`src/rtl/csb_sequencer.sv`:
```
// Command sequencer: queues host layer commands and hands them to the compute engine one at a time.
// Latency: ready rises two edges after start and falls one edge after the matching valid is sampled.
// Backpressure: host pushes into a full queue are dropped and flagged in err; the engine paces issue via *_valid.
module csb_cmd_fifo #(
  parameter int DEPTH = 16,
  parameter int W     = 35
) (
  input  logic         clk,
  input  logic         rst,
  input  logic         push,
  input  logic         pop,
  input  logic         flush,
  input  logic [W-1:0] wdat,
  output logic [W-1:0] rdat,
  output logic         full,
  output logic         empty
);
  localparam int AW = $clog2(DEPTH);
  localparam logic [AW:0] ONE = (AW+1)'(1);

  logic [W-1:0] mem [DEPTH];
  logic [AW:0]  wr_ptr, rd_ptr;
  logic         do_push, do_pop;

  // Pointers carry one extra wrap bit so full and empty are distinguishable.
  assign empty   = (wr_ptr == rd_ptr);
  assign full    = (wr_ptr[AW] != rd_ptr[AW]) && (wr_ptr[AW-1:0] == rd_ptr[AW-1:0]);
  assign rdat    = mem[rd_ptr[AW-1:0]];
  assign do_push = push && !full && !flush;
  assign do_pop  = pop && !empty && !flush;

  always_ff @(posedge clk or posedge rst) begin
    if (rst) begin
      wr_ptr <= '0;
      rd_ptr <= '0;
    end else if (flush) begin
      wr_ptr <= '0;
      rd_ptr <= '0;
    end else begin
      if (do_push) wr_ptr <= wr_ptr + ONE;
      if (do_pop)  rd_ptr <= rd_ptr + ONE;
    end
  end

  always_ff @(posedge clk) begin
    if (do_push) mem[wr_ptr[AW-1:0]] <= wdat;
  end
endmodule

module csb_sequencer #(
  parameter int CMD_DEPTH = 16,
  parameter int TIMEOUT   = 0
) (
  input  logic        clk,
  input  logic        rst,
  input  logic        cmd_wr_en,
  input  logic [2:0]  cmd_op_type,
  input  logic [31:0] cmd_op_num,
  output logic        cmd_full,
  output logic        cmd_empty,
  input  logic        start,
  output logic        conv_ready,
  output logic        maxpool_ready,
  output logic        avepool_ready,
  output logic [2:0]  op_type,
  output logic [31:0] op_num,
  input  logic        conv_valid,
  input  logic        maxpool_valid,
  input  logic        avepool_valid,
  output logic        busy,
  output logic        done,
  output logic        err,
  output logic [15:0] cmd_count
);
  typedef enum logic [2:0] {IDLE, FETCH, ISSUE, WAIT_LOW, DONE} state_t;

  localparam logic [1:0] CL_NONE = 2'd0;
  localparam logic [1:0] CL_CONV = 2'd1;
  localparam logic [1:0] CL_MAX  = 2'd2;
  localparam logic [1:0] CL_AVE  = 2'd3;

  function automatic logic [1:0] op_class(input logic [2:0] t);
    case (t)
      3'd1, 3'd2: op_class = CL_CONV;
      3'd3, 3'd4: op_class = CL_MAX;
      3'd5:       op_class = CL_AVE;
      default:    op_class = CL_NONE;
    endcase
  endfunction

  state_t      state, state_nxt;
  logic [34:0] head;
  logic [2:0]  head_type;
  logic [1:0]  head_class, cur_class;
  logic        head_nop, head_illegal;
  logic        pop, start_acc, match_vld, any_ready, complete, timeout_hit;
  logic [31:0] timer;

  csb_cmd_fifo #(.DEPTH(CMD_DEPTH), .W(35)) u_fifo (
    .clk   (clk),
    .rst   (rst),
    .push  (cmd_wr_en),
    .pop   (pop),
    .flush (timeout_hit),
    .wdat  ({cmd_op_type, cmd_op_num}),
    .rdat  (head),
    .full  (cmd_full),
    .empty (cmd_empty)
  );

  assign head_type    = head[34:32];
  assign head_class   = op_class(head_type);
  assign head_nop     = (head_type == 3'd0);
  assign head_illegal = head_type[2] & head_type[1];
  assign cur_class    = op_class(op_type);
  assign pop          = (state == FETCH) && !cmd_empty;
  assign start_acc    = (state == IDLE) && start;
  assign any_ready    = conv_ready | maxpool_ready | avepool_ready;
  // Completion only counts once ready is actually visible to the engine.
  assign complete     = (state == ISSUE) && any_ready && match_vld;
  assign timeout_hit  = (TIMEOUT > 0) && (state == ISSUE) && !complete && (timer == 32'(TIMEOUT));

  always_comb begin
    match_vld = 1'b0;
    case (cur_class)
      CL_CONV: match_vld = conv_valid;
      CL_MAX:  match_vld = maxpool_valid;
      CL_AVE:  match_vld = avepool_valid;
      default: match_vld = 1'b0;
    endcase
  end

  always_ff @(posedge clk or posedge rst) begin
    if (rst) state <= IDLE;
    else     state <= state_nxt;
  end

  always_comb begin
    state_nxt = state;
    case (state)
      IDLE:     if (start) state_nxt = FETCH;
      FETCH:    if (cmd_empty) state_nxt = DONE;
                else if (head_class != CL_NONE) state_nxt = ISSUE;
      ISSUE:    if (complete) state_nxt = WAIT_LOW;
                else if (timeout_hit) state_nxt = DONE;
      WAIT_LOW: if (!match_vld) state_nxt = FETCH;
      DONE:     state_nxt = IDLE;
      default:  state_nxt = IDLE;
    endcase
  end

  always_comb begin
    busy = 1'b0;
    done = 1'b0;
    case (state)
      FETCH, ISSUE, WAIT_LOW: busy = 1'b1;
      DONE:                   done = 1'b1;
      default:                busy = 1'b0;
    endcase
  end

  // Ready trails ISSUE by one edge, so it stays up through the completion cycle.
  always_ff @(posedge clk or posedge rst) begin
    if (rst) begin
      op_type       <= '0;
      op_num        <= '0;
      conv_ready    <= 1'b0;
      maxpool_ready <= 1'b0;
      avepool_ready <= 1'b0;
      cmd_count     <= '0;
      err           <= 1'b0;
      timer         <= '0;
    end else begin
      if (pop) begin
        op_type <= head_type;
        op_num  <= head[31:0];
      end
      conv_ready    <= (state == ISSUE) && !timeout_hit && (cur_class == CL_CONV);
      maxpool_ready <= (state == ISSUE) && !timeout_hit && (cur_class == CL_MAX);
      avepool_ready <= (state == ISSUE) && !timeout_hit && (cur_class == CL_AVE);
      timer         <= (state == ISSUE) ? timer + 32'd1 : 32'd0;
      if (start_acc)
        cmd_count <= '0;
      else if (complete || (pop && head_nop))
        cmd_count <= cmd_count + 16'd1;
      if ((cmd_wr_en && cmd_full) || (pop && head_illegal) || timeout_hit)
        err <= 1'b1;
      else if (start_acc)
        err <= 1'b0;
    end
  end
endmodule

```
`config.mk`:
```
export PLATFORM = asap7
export DESIGN_NAME = csb_sequencer
export DESIGN_NICKNAME = d
export VERILOG_FILES = /design/src/rtl/csb_sequencer.sv
export SDC_FILE = /design/constraint.sdc
export NUM_CORES = 1
export LEC_CHECK = 0
export BUFFER_PORTS_ARGS = -buffer_cell BUFx2_ASAP7_75t_R
export CORE_UTILIZATION = 55
export CORNER = TC
export CTS_CLUSTER_SIZE = 28
export DETAILED_ROUTE_END_ITERATION = 16
export GPL_TIMING_DRIVEN = 0
export PLACE_DENSITY_LB_ADDON = 0.3
export RECOVER_POWER = 25
export SLEW_MARGIN = 20
export SYNTH_ARGS = -nofsm -noshare
export SYNTH_HDL_FRONTEND = slang
export SYNTH_SLANG_ARGS = --single-unit
```
`constraint.sdc`:
```
# times in ps, capacitances in fF
create_clock -name clk -period 410 [get_ports clk]
set_input_delay 41 -clock clk [delete_from_list [all_inputs] [get_ports clk]]
set_output_delay 41 -clock clk [all_outputs]
set_load 2 [all_outputs]
```
==> out/qor.csv, run 1 <==
stage,metric,value,unit
route,drtIter0Drc,652,
route,wl_per_cell,2.92,µm
min_path,holdCritStartpoint,cmd_wr_en,
floorplanning,initial_utilization,0.554,
sta,setup_ws,2.72,ps
setup_path,critPathMaxFanout,10,
synth,seq_area_frac_synth,0.449,
floorplanning,dieArea,880,µm²
setup_path,criticalPathCategory,reg2reg,
floorplanning,ios,101,
floorplanning,num_rows,102,
final_layout,layout.nets,3628,
route,wl_m4,1.66,mm
placement,dpl.hpwl,8.37,mm
pwr,vdd_drop_max,5600,µV
setup_path,r2r_start,u_fifo.rd_ptr[0]$_DFFE_PP0P_,
clocking,clockRootBuffer,BUFx8,
synth,netlist_area,421,µm²
pwr,power_density,18000,nW/µm²
clocking,numCtsBuffers,35,
route,highest_layer,M6,
synth,synth_top_flop_cell,DFFHQNx1,
synth,synthCells,3280,
route,m2Wirelength,4.14,mm
placement,place_ws,-61.4,ps
route,first_pass_iters,4,
final_layout,final_cells,3868,
clocking,clock_latency,97,ps
setup_path,cp-end-kind,register,
setup_path,crit_start,u_fifo.rd_ptr[0]$_DFFE_PP0P_,
sta,worstMarginPinSlew,140,ps
sta,clock.fmax,2460,MHz
sta,whs,9.30,ps
clocking,clockBufferDepth,3,
route,m3RoutedLength,5.29,mm
placement,gp_congestion,0.635,
placement,dp_cells,3705,
sta,finalCriticalPeriod,407,ps
synth,synth.distinct_cells,33,
final_layout,diodes,0,
clocking,clk_pin_slew,18,ps
global_route,grt_pass1_wl,16.2,mm
clocking,cts_max_level,2,
route,vias_per_cell,7.99,
synth,async_flop_share,0.108,
sta,hold_viol_final,0,
route,wl,11.3,mm
synth,ys_ff_latch,628,
sta,setup_viol,0,
global_route,grt_pass1_vias,26300,
synth,syn_area_per_cell,0.128,µm²
clocking,cts_sinks,628,
sta,drv_slew,0,
clocking,cts_tree,built,
global_route,grt_max_degree,28,
min_path,hold_class,in2reg,
sta,rsz0062_at_grt,yes,
floorplanning,die_w,29.7,µm
final_layout,drive_gt1_frac,0.305,
sta,min_period_over_period,0.993,
route,ant_nets,0,
route,drc,0,
global_route,grt.total_usage,0.149,
final_layout,area_growth,10.3,%
synth,synth_warnings,1,
sta,slew_headroom,0.561,
placement,port_buffers,100,
floorplanning,core,760,µm²
setup_path,crit_arrival,483,ps
run_status,status,"finished, final reports clean",
sta,timing.setup.tns,0,ps
floorplanning,dieHeight,29.7,µm
run,drv_cap,0,
global_route,grt.overflow.total,0,
setup_path,critical_path_required,486,ps
setup_path,start_kind,register,
sta,fin_skew,10.7,ps
pwr,p_leak,0.397,µW
route,via_count,30900,
[cell usage after synthesis (10+ instances only)]
cell type | count | area, µm²
NOR2x1 | 537 | 47.0
OA211x2 | 131 | 15.3
DFFHQNx1 | 560 | 163
BUFx2 | 275 | 20.0
OR3x1 | 93 | 8.14
INVx1 | 159 | 6.95
BUFx3 | 18 | 1.57
NAND2x1 | 138 | 12.1
XNOR2x2 | 10 | 1.60
OAI21x1 | 44 | 5.13
OR2x2 | 33 | 2.89
AND2x2 | 203 | 17.8
DFFASRHQNx1 | 68 | 25.8
AO21x1 | 731 | 63.9
AND3x1 | 66 | 5.77
OA21x2 | 149 | 15.2
AOI21x1 | 22 | 2.57
[report_power, final]
part           total (µW)  switching, µW  leakage (µW)  internal (µW)
Combinational        2990           1150         0.235           1840
Sequential           3970            630         0.139           3340
Clock                1390            655        0.0230            739
[final timing paths]
path                                           endpoint  slack [ps]  cells past startpoint
max                            cmd_count[0]$_DFFE_PP0P_           3                     11
min                        u_fifo.wr_ptr[0]$_DFFE_PP0P_           9                      5
max reg2reg                    cmd_count[0]$_DFFE_PP0P_           3                     11
min reg2reg                      op_num[19]$_DFFE_PP0P_          57                      1
max in group asynchronous        op_num[31]$_DFFE_PP0P_         239                      7
min in group asynchronous        op_num[17]$_DFFE_PP0P_          36                      6
[cell families (layout without fill, tap and decap cells)]
family / Yosys count / in the layout / share of synthesized area
simple gates: 1092 / 1092 / 0.228
compound gates: 1091 / 1091 / 0.249
flops: 628 / 628 / 0.449
buf+inv: 454 / 719 / 0.0684
xor+xnor: 14 / 14 / 0.00534
other cells: 1 / 68 / 0.000104
[what timing repair did]
| action | in CTS | in global routing |
|---|---|---|
| gates cloned | 1 | 2 |
| hold endpoints to repair | 256 | 0 |
| setup endpoints to repair | 272 | 236 |
| pin swaps | 2 | 9 |
| setup buffers | 13 | 6 |
| resized for setup | 62 | 56 |
| hold buffers | 79 | 0 |
[layout make-up]
| class | instances | area [µm²] |
|---|---|---|
| sequential | 628 | 189 |
| tie | 68 | 2.97 |
| timing repair buffer | 203 | 15.1 |
| multi-input combinational | 2197 | 203 |
| fill | 4090 | 296 |
| buffer | 294 | 24.3 |
| inverter | 159 | 7.01 |
| clock buffer | 55 | 14.3 |
| clock inverter | 8 | 0.758 |
| tap | 256 | 7.46 |
[critical path: stages, from the launching register on]
cell,delay [ps]
DFFASRHQNx1,75
BUFx6f,31
BUFx4f,30
AND2x2,26
AO21x1,27
AOI22x1,17
AND3x1,35
AO211x2,36
OA21x2,34
BUFx3,26
AND3x1,25
AO21x1,18
[stage by stage]
stage	instance area, µm²	utilization	power, µW
floorplan	424	-	6630
global placement	438	0.577	6900
detailed placement	439	0.578	6930
CTS	462	0.608	8310
global route	464	0.610	8560
finish	464	0.610	8350
[registers in the layout, indices dropped and copies added (netlist names), 3 cells and up]
register and cells:
u_fifo.mem 560, op_num 32, cmd_count 16, u_fifo.rd_ptr 5
u_fifo.wr_ptr 5, op_type 3, state 3
[cell usage in the layout, fill, tap and decap left out, types with 25 or more instances in the layout]
| cell | Yosys | routed |
|---|---|---|
| AND2x2 | 203 | 203 |
| AND3x1 | 66 | 66 |
| AO21x1 | 731 | 731 |
| BUFx16f | 0 | 32 |
| BUFx2 | 275 | 401 |
| BUFx3 | 18 | 65 |
| BUFx4f | 0 | 25 |
| DFFASRHQNx1 | 68 | 68 |
| DFFHQNx1 | 560 | 560 |
| INVx1 | 159 | 156 |
| NAND2x1 | 138 | 137 |
| NOR2x1 | 537 | 537 |
| OA211x2 | 131 | 131 |
| OA21x2 | 149 | 149 |
| OAI21x1 | 44 | 44 |
| OR2x2 | 33 | 33 |
| OR3x1 | 93 | 93 |
| TIEHIx1 | 1 | 68 |
[routing by layer]
| layer | track usage | vias to the layer above |
|---|---|---|
| M7 | 0 | - |
| M6 | 0 | 0 |
| M5 | 0.0192 | 2 |
| M4 | 0.0422 | 155 |
| M3 | 0.295 | 2449 |
| M2 | 0.373 | 16900 |
| M1 | - | 11400 |
(Power assumes the default switching activity.)
==> run 2, diff against run 1 <==
--- a/config.mk
+++ b/config.mk
@@ -6,7 +6,9 @@
 export NUM_CORES = 1
 export LEC_CHECK = 0
 export BUFFER_PORTS_ARGS = -buffer_cell BUFx2_ASAP7_75t_R
-export CORE_UTILIZATION = 55
+export CELL_PAD_IN_SITES_DETAIL_PLACEMENT = 1
+export CELL_PAD_IN_SITES_GLOBAL_PLACEMENT = 1
+export CORE_UTILIZATION = 50
 export CORNER = TC
 export CTS_CLUSTER_SIZE = 28
 export DETAILED_ROUTE_END_ITERATION = 16
==> run 2 against run 1 <==
The flow now finishes with violations (setup timing); wire length is 13% higher; global-route usage grew 0.58 points; register-to-register slack got worse by 4 ps; power up 0.91%; non-clock buffer count decreased by 1; highest routed layer unchanged.
==> out/qor.csv, run 2 (synthesis results as in run 1) <==
stage,metric,value,unit
run_status,status,"finished, violations left",
run_status,violations,setup timing,
global_route,grt.total_usage,0.155,
sta,slew_headroom,0.473,
placement,place_ws,-72.9,ps
run,drv_cap,0,
setup_path,start_kind,register,
floorplanning,initial_utilization,0.503,
clocking,clock_latency,99,ps
setup_path,cp-end-kind,register,
final_layout,largest_register_ffs,560,
route,wl,12.7,mm
clocking,cts_max_level,2,
final_layout,final_common_cell,AO21x1,
final_layout,multiInputGateArea,203,µm²
setup_path,r2r_start,u_fifo.rd_ptr[0]$_DFFE_PP0P_,
setup_path,critPathMaxFanout,10,
sta,min_period_over_period,1.00,
final_layout,final_cells,3880,
sta,setup_viol,4,
setup_path,crit_arrival,485,ps
sta,setup_ws,-1.52,ps
sta,worstMarginPinSlew,169,ps
clocking,clk_pin_slew,19,ps
sta,hold_viol_final,0,
setup_path,critical_path_required,484,ps
clocking,numCtsBuffers,36,
pwr,vdd_drop_max,5190,µV
setup_path,crit_chain,BUFx6f > INVx2 > BUFx6f > BUFx12f > AO21x1 > AOI22x1 > AND3x1 > AO211x2 > OA21x2 > BUFx3 > AND3x1 > AO21x1,
sta,finalCriticalPeriod,412,ps
placement,gp_congestion,0.628,
final_layout,nFillCells,5879,
setup_path,ff2ff_path_depth,12,
route,via_count,31800,
floorplanning,dieHeight,31.0,µm
route,drc,0,
setup_path,ff2ff_setup_slack,-2,ps
placement,place_area,439,µm²
setup_path,crit_path_max_incr_delay,76,ps
pwr,p_leak,0.403,µW
floorplanning,die_w,31.0,µm
placement,port_buffers,100,
sta,drv_slew,0,
pwr,p_total,8430,µW
final_layout,drive_gt1_frac,0.305,
route,first_pass_iters,7,
sta,fin_skew,11.7,ps
setup_path,criticalPathCategory,reg2reg,
floorplanning,dieArea,961,µm²
setup_path,slowest_stage,DFFASRHQNx1,
min_path,hold_class,in2async,
route,wl_per_cell,3.29,µm
clocking,cts_tree,built,
route,drtIter0Drc,639,
floorplanning,core,836,µm²
final_layout,regArea,189,µm²
setup_path,cp.depth,12,
final_layout,diodes,0,
final_layout,layout.cells.most_common_list,"AO21x1, DFFHQNx1, NOR2x1, BUFx2, AND2x2",
pwr,power_density,18100,nW/µm²
sta,clock.fmax,2430,MHz
placement,dpl.hpwl,9.62,mm
clocking,clockBufferDepth,3,
final_layout,area_growth,10.8,%
setup_path,r2r_end,cmd_count[0]$_DFFE_PP0P_,
global_route,grt.overflow.total,0,
sta,rsz0062_at_grt,yes,
clocking,cts_sinks,628,
placement,dp_cells,3717,
setup_path,cp_top_family,compound AO/OA/AOI/OAI gates,
floorplanning,ios,101,
route,vias_per_cell,8.21,
final_layout,layout.nets,3628,
global_route,grt_max_degree,35,
route,ant_nets,0,
global_route,grt_pass1_vias,29000,
global_route,grt_pass1_wl,18.1,mm
setup_path,timing.critical_path.buf_inv,5,
floorplanning,num_rows,107,
final_layout,final_area,466,µm²
clocking,clockRootBuffer,BUFx8,
## run 2: cell types whose count changed in the layout (fill, tap and decap cells not counted), moves of 2 or more
cell | before | now
INVx3 | 5 | 2
INVx6 | 4 | 2
BUFx12f | 2 | 6
BUFx3 | 65 | 93
BUFx6f | 13 | 29
BUFx4f | 25 | 14
INVx8 | 0 | 2
BUFx2 | 401 | 364
## run 2: worst max path at each step
stage,start,to,slack (ps)
after floorplan,u_fifo.wr_ptr[1]$_DFFE_PP0P_,cmd_count[13]$_DFFE_PP0P_,21
after global placement,u_fifo.rd_ptr[0]$_DFFE_PP0P_,op_num[0]$_DFFE_PP0P_,-68
after detailed placement,u_fifo.rd_ptr[0]$_DFFE_PP0P_,op_num[29]$_DFFE_PP0P_,-73
after CTS,u_fifo.rd_ptr[0]$_DFFE_PP0P_,u_fifo.mem[5][24]$_DFFE_PP_,-4
after global routing,u_fifo.rd_ptr[0]$_DFFE_PP0P_,cmd_count[15]$_DFFE_PP0P_,-8
final,u_fifo.rd_ptr[0]$_DFFE_PP0P_,cmd_count[0]$_DFFE_PP0P_,-2
## run 2: repair_timing
action / 4_1_cts / 5_1_grt
cloned: 1 / 2
endpoints found under the hold margin: 257 / 0
gates resized for setup: 120 / 68
setup endpoints to repair: 379 / 422
setup buffers: 9 / 9
hold buffers: 78 / 0
pin swaps: 6 / 8
## run 2: area by class of cell
type                    instances  share of cell area
clock buffers                  54              0.0292
clock inverters                10             0.00322
repair buffers                201              0.0324
well taps                     268              0.0168
plain buffers                 295              0.0562
tie cells                      68             0.00638
inverters                     159              0.0150
multi-input cells            2197               0.435
flip-flops and latches        628               0.406
## run 2: power breakdown
group,switching [µW],total [µW],internal (µW)
registers,650,3990,3340
logic,1210,3060,1850
clock network,669,1380,707
total,2530,8430,5900
## run 2: worst min-delay path: cells and delay by family
family,cells,cell delay (ps)
buffers and inverters,6,96
## run 2: per-layer routing
metal	vias up	routed length, µm	global-route usage	part of all wire
M7	-	0	0	0
M6	0	1	0	0.000078
M5	4	210	0.0195	0.016
M4	191	1570	0.0391	0.12
M3	2219	6340	0.329	0.50
M2	18000	4630	0.364	0.36
M1	11400	-	-	-
## run 2: per-stage QoR
step / setup TNS, ps / util / hold slack (ps)
6_report: -3.45 / 0.558 / 8.29
5_1_grt: -72.0 / 0.558 / 3.43
3_5_place_dp: -4487 / 0.525 / 45.6
2_1_floorplan: 0 / - / 47.7
3_3_place_gp: -3301 / 0.525 / 58.2
4_1_cts: -59.4 / 0.555 / 4.83
==> run 3, diff against run 2 <==
--- a/config.mk
+++ b/config.mk
@@ -18,4 +18,6 @@
 export SLEW_MARGIN = 20
 export SYNTH_ARGS = -nofsm -noshare
 export SYNTH_HDL_FRONTEND = slang
+export SYNTH_HIERARCHICAL = 1
+export SYNTH_MINIMUM_KEEP_SIZE = 0
 export SYNTH_SLANG_ARGS = --single-unit
==> run 3 against run 2 <==
The flow still finishes with violations (setup timing); clock power is essentially flat; fmax shrank 7.9%; wire length grew 7.0%; non-clock buffer count grew 18; power shrank 40%; hold slack lost 2.8 ps; register-to-register slack lost 36 ps; critical path depth is the same; global-route usage shrank 0.15 points; sequential cell count is the same; area after synthesis grew 7.2%; first-iteration DRC count grew 70%; largest power group unchanged.
==> out/qor.csv, run 3 <==
stage,metric,value,unit
final_layout,final_common_cell,INVx1,
pwr,p_leak,0.499,µW
route,first_pass_iters,5,
clocking,clockBufferDepth,3,
pwr,p_total,5050,µW
floorplanning,die_w,32.0,µm
floorplanning,dieArea,1030,µm²
pwr,clock_power_share,0.272,
global_route,grt.total_usage,0.153,
pwr,power_density,10300,nW/µm²
route,drtIter0Drc,1089,
setup_path,r2r_end,cmd_count[3]$_DFFE_PP0P_,
synth,ys_ff_latch,628,
pwr,intPower,3540,µW
setup_path,ff2ff_setup_slack,-37,ps
synth,synth_area_leader_cell,DFFHQNx1,
clocking,clock_latency,97,ps
placement,dp_cells,4179,
pwr,switching_share,0.299,
setup_path,crit_arrival,523,ps
clocking,cts_tree,built,
route,ant_nets,0,
synth,synth.distinct_cells,38,
placement,place_area,471,µm²
floorplanning,ios,101,
sta,fin_skew,12.2,ps
min_path,hold_class,in2async,
final_layout,layout.nets,4049,
final_layout,diodes,0,
final_layout,largest_register_ffs,560,
sta,rsz0062_at_grt,yes,
setup_path,ff2ff_path_depth,12,
clocking,clockRootBuffer,BUFx8,
final_layout,area_growth,8.95,%
setup_path,critPathMaxFanout,10,
pwr,seqPwrFrac,0.438,
synth,synth_common_cells,"INVx1, DFFHQNx1, AO21x1",
setup_path,criticalPathCategory,reg2reg,
sta,finalCriticalPeriod,447,ps
route,wl_per_cell,3.17,µm
route,vias_per_cell,8.23,
final_layout,final_cells,4309,
run_status,violations,setup timing,
sta,whs,5.53,ps
synth,synth_area_leaders,"DFFHQNx1, AO21x1, AND3x1",
sta,min_period_over_period,1.09,
synth,async_flop_share,0.108,
global_route,grt_pass1_wl,19.3,mm
setup_path,start_kind,register,
sta,slew_headroom,0.642,
global_route,grt_pass1_vias,31100,
final_layout,final_area,491,µm²
placement,gp_congestion,0.637,
sta,worstMarginPinSlew,115,ps
sta,hold_viol_final,0,
route,drc,0,
floorplanning,core,890,µm²
final_layout,drive_gt1_frac,0.286,
sta,drv_slew,0,
setup_path,critical_path_required,486,ps
synth,synth_top_flop_cell,DFFHQNx1,
final_layout,fin_util,0.552,
sta,setup_viol,284,
final_layout,nFillCells,6532,
synth,synthCells,3731,
placement,dpl.hpwl,10.4,mm
placement,port_buffers,100,
clocking,clk_pin_slew,19,ps
clocking,cts_max_level,2,
sta,setup_ws,-37.0,ps
final_layout,layout.cells.most_common_list,"INVx1, DFFHQNx1, AO21x1, BUFx2, AND3x1",
floorplanning,initial_utilization,0.507,
clocking,cts_sinks,628,
setup_path,r2r_start,u_fifo/rd_ptr[0]$_DFFE_PP0P_,
global_route,grt_max_degree,25,
pwr,vdd_drop_max,3720,µV
route,wl,13.6,mm
global_route,grt.overflow.total,0,
clocking,numCtsBuffers,36,
synth,synth_warnings,33,
synth,syn_area_per_cell,0.121,µm²
pwr,p_switching,1510,µW
floorplanning,dieHeight,32.0,µm
floorplanning,num_rows,110,
route,via_count,35500,
run_status,status,"finished, violations left",
synth,seq_area_frac_synth,0.419,
run,drv_cap,0,
synth,synth.most_common_cell,INVx1,
setup_path,cp-end-kind,register,
pwr,p_comb_frac,0.290,
synth,synth_top_area_share,0.362,
sta,clock.fmax,2240,MHz
synth,netlist_area,451,µm²
run 3: changes by cell type in the layout (fill, tap and decap cells not counted), moves of 30 or more:
cell      previous run  this run
OAI21x1             44        14
AO21x1             731       556
OA21x2             149       111
AND4x1               7       148
AND3x1              66       375
AND2x2             203       150
AO21x2               0       102
OR3x1               93       157
INVx1              157       629
AO32x1               1        36
BUFx2              364       398
AOI221x1             1        36
AOI22x1              3        36
NOR2x1             537        13
run 3: logic make-up (layout without fill, tap and decap cells):
kind of cell,count (synthesis),after routing,share of synthesized area
other,3,73,0.000291
xor gates and xnor gates,7,7,0.00249
buffers and inverters,984,1216,0.126
DFF,628,628,0.419
AOI/OAI and AO/OA,1040,1040,0.235
and+or+nand+nor,1069,1069,0.216
run 3: stage by stage:
step | worst slack, ps | setup TNS [ps]
2_1_floorplan | 0.175 | 0
3_3_place_gp | -67.3 | -1100
3_5_place_dp | -67.7 | -1121
4_1_cts | -28.6 | -309
5_1_grt | -42.5 | -5776
6_report | -37.0 | -4092
run 3: repair_timing:
action,4_1_cts,5_1_grt
pin swaps,7,9
setup endpoints to repair,24,22
gates resized for setup,85,11
hold buffers,45,0
setup buffers,10,12
hold endpoints to repair,235,0
gates cloned,1,0
run 3: critical path: stages (launching register included):
cell	delay, ps
DFFASRHQNx1	59
BUFx6f	26
BUFx12f	24
BUFx12f	25
NAND2x1	12
OA211x2	36
OR3x1	36
AO32x1	43
OR3x1	39
OA21x2	29
OAI21x1	17
AND5x1	48
OR3x1	19
run 3: worst max path at each step:
| stage | start | endpoint | slack [ps] | depth (start not counted) |
|---|---|---|---|---|
| 5_1_grt | u_fifo/rd_ptr[0]$_DFFE_PP0P_ | cmd_count[15]$_DFFE_PP0P_ | -42 | 12 |
| 3_3_place_gp | u_fifo/rd_ptr[0]$_DFFE_PP0P_ | cmd_count[3]$_DFFE_PP0P_ | -67 | 11 |
| 4_1_cts | u_fifo/rd_ptr[0]$_DFFE_PP0P_ | cmd_count[15]$_DFFE_PP0P_ | -29 | 12 |
| 3_5_place_dp | u_fifo/rd_ptr[0]$_DFFE_PP0P_ | cmd_count[3]$_DFFE_PP0P_ | -68 | 11 |
| 6_report | u_fifo/rd_ptr[0]$_DFFE_PP0P_ | cmd_count[3]$_DFFE_PP0P_ | -37 | 12 |
| 2_1_floorplan | u_fifo/rd_ptr[0]$_DFFE_PP0P_ | cmd_count[3]$_DFFE_PP0P_ | 0.2 | 12 |
run 3: metal layers:
layer  vias to the layer above  share of wire  track usage  routed length, µm
M7                           -              0            0                  0
M6                           0        0.00059            0                  8
M5                          10          0.016       0.0176                219
M4                         198           0.13       0.0438               1800
M3                        2668           0.47        0.309               6390
M2                       19600           0.38        0.378               5230
M1                       13000              -            -                  -
run 3: power by group through the flow:
stage / Clock [µW] / Combinational, µW / Sequential [µW]
2_1_floorplan: 0 / 1080 / 2260
3_3_place_gp: 0 / 1380 / 2270
3_5_place_dp: 0 / 1400 / 2270
4_1_cts: 1370 / 1450 / 2220
5_1_grt: 1420 / 1520 / 2220
6_report: 1370 / 1470 / 2210
run 3: final cells by class:
cell class | count | area, µm² | area share
multi-input combinational | 2116 | 205 | 0.417
sequential | 628 | 189 | 0.385
buffer | 344 | 30.6 | 0.0623
inverter | 638 | 28.3 | 0.0575
clock buffer | 58 | 14.2 | 0.0288
timing repair buffer | 170 | 12.8 | 0.0261
tap | 276 | 8.05 | 0.0164
tie | 73 | 3.19 | 0.00650
clock inverter | 6 | 0.467 | 0.000949
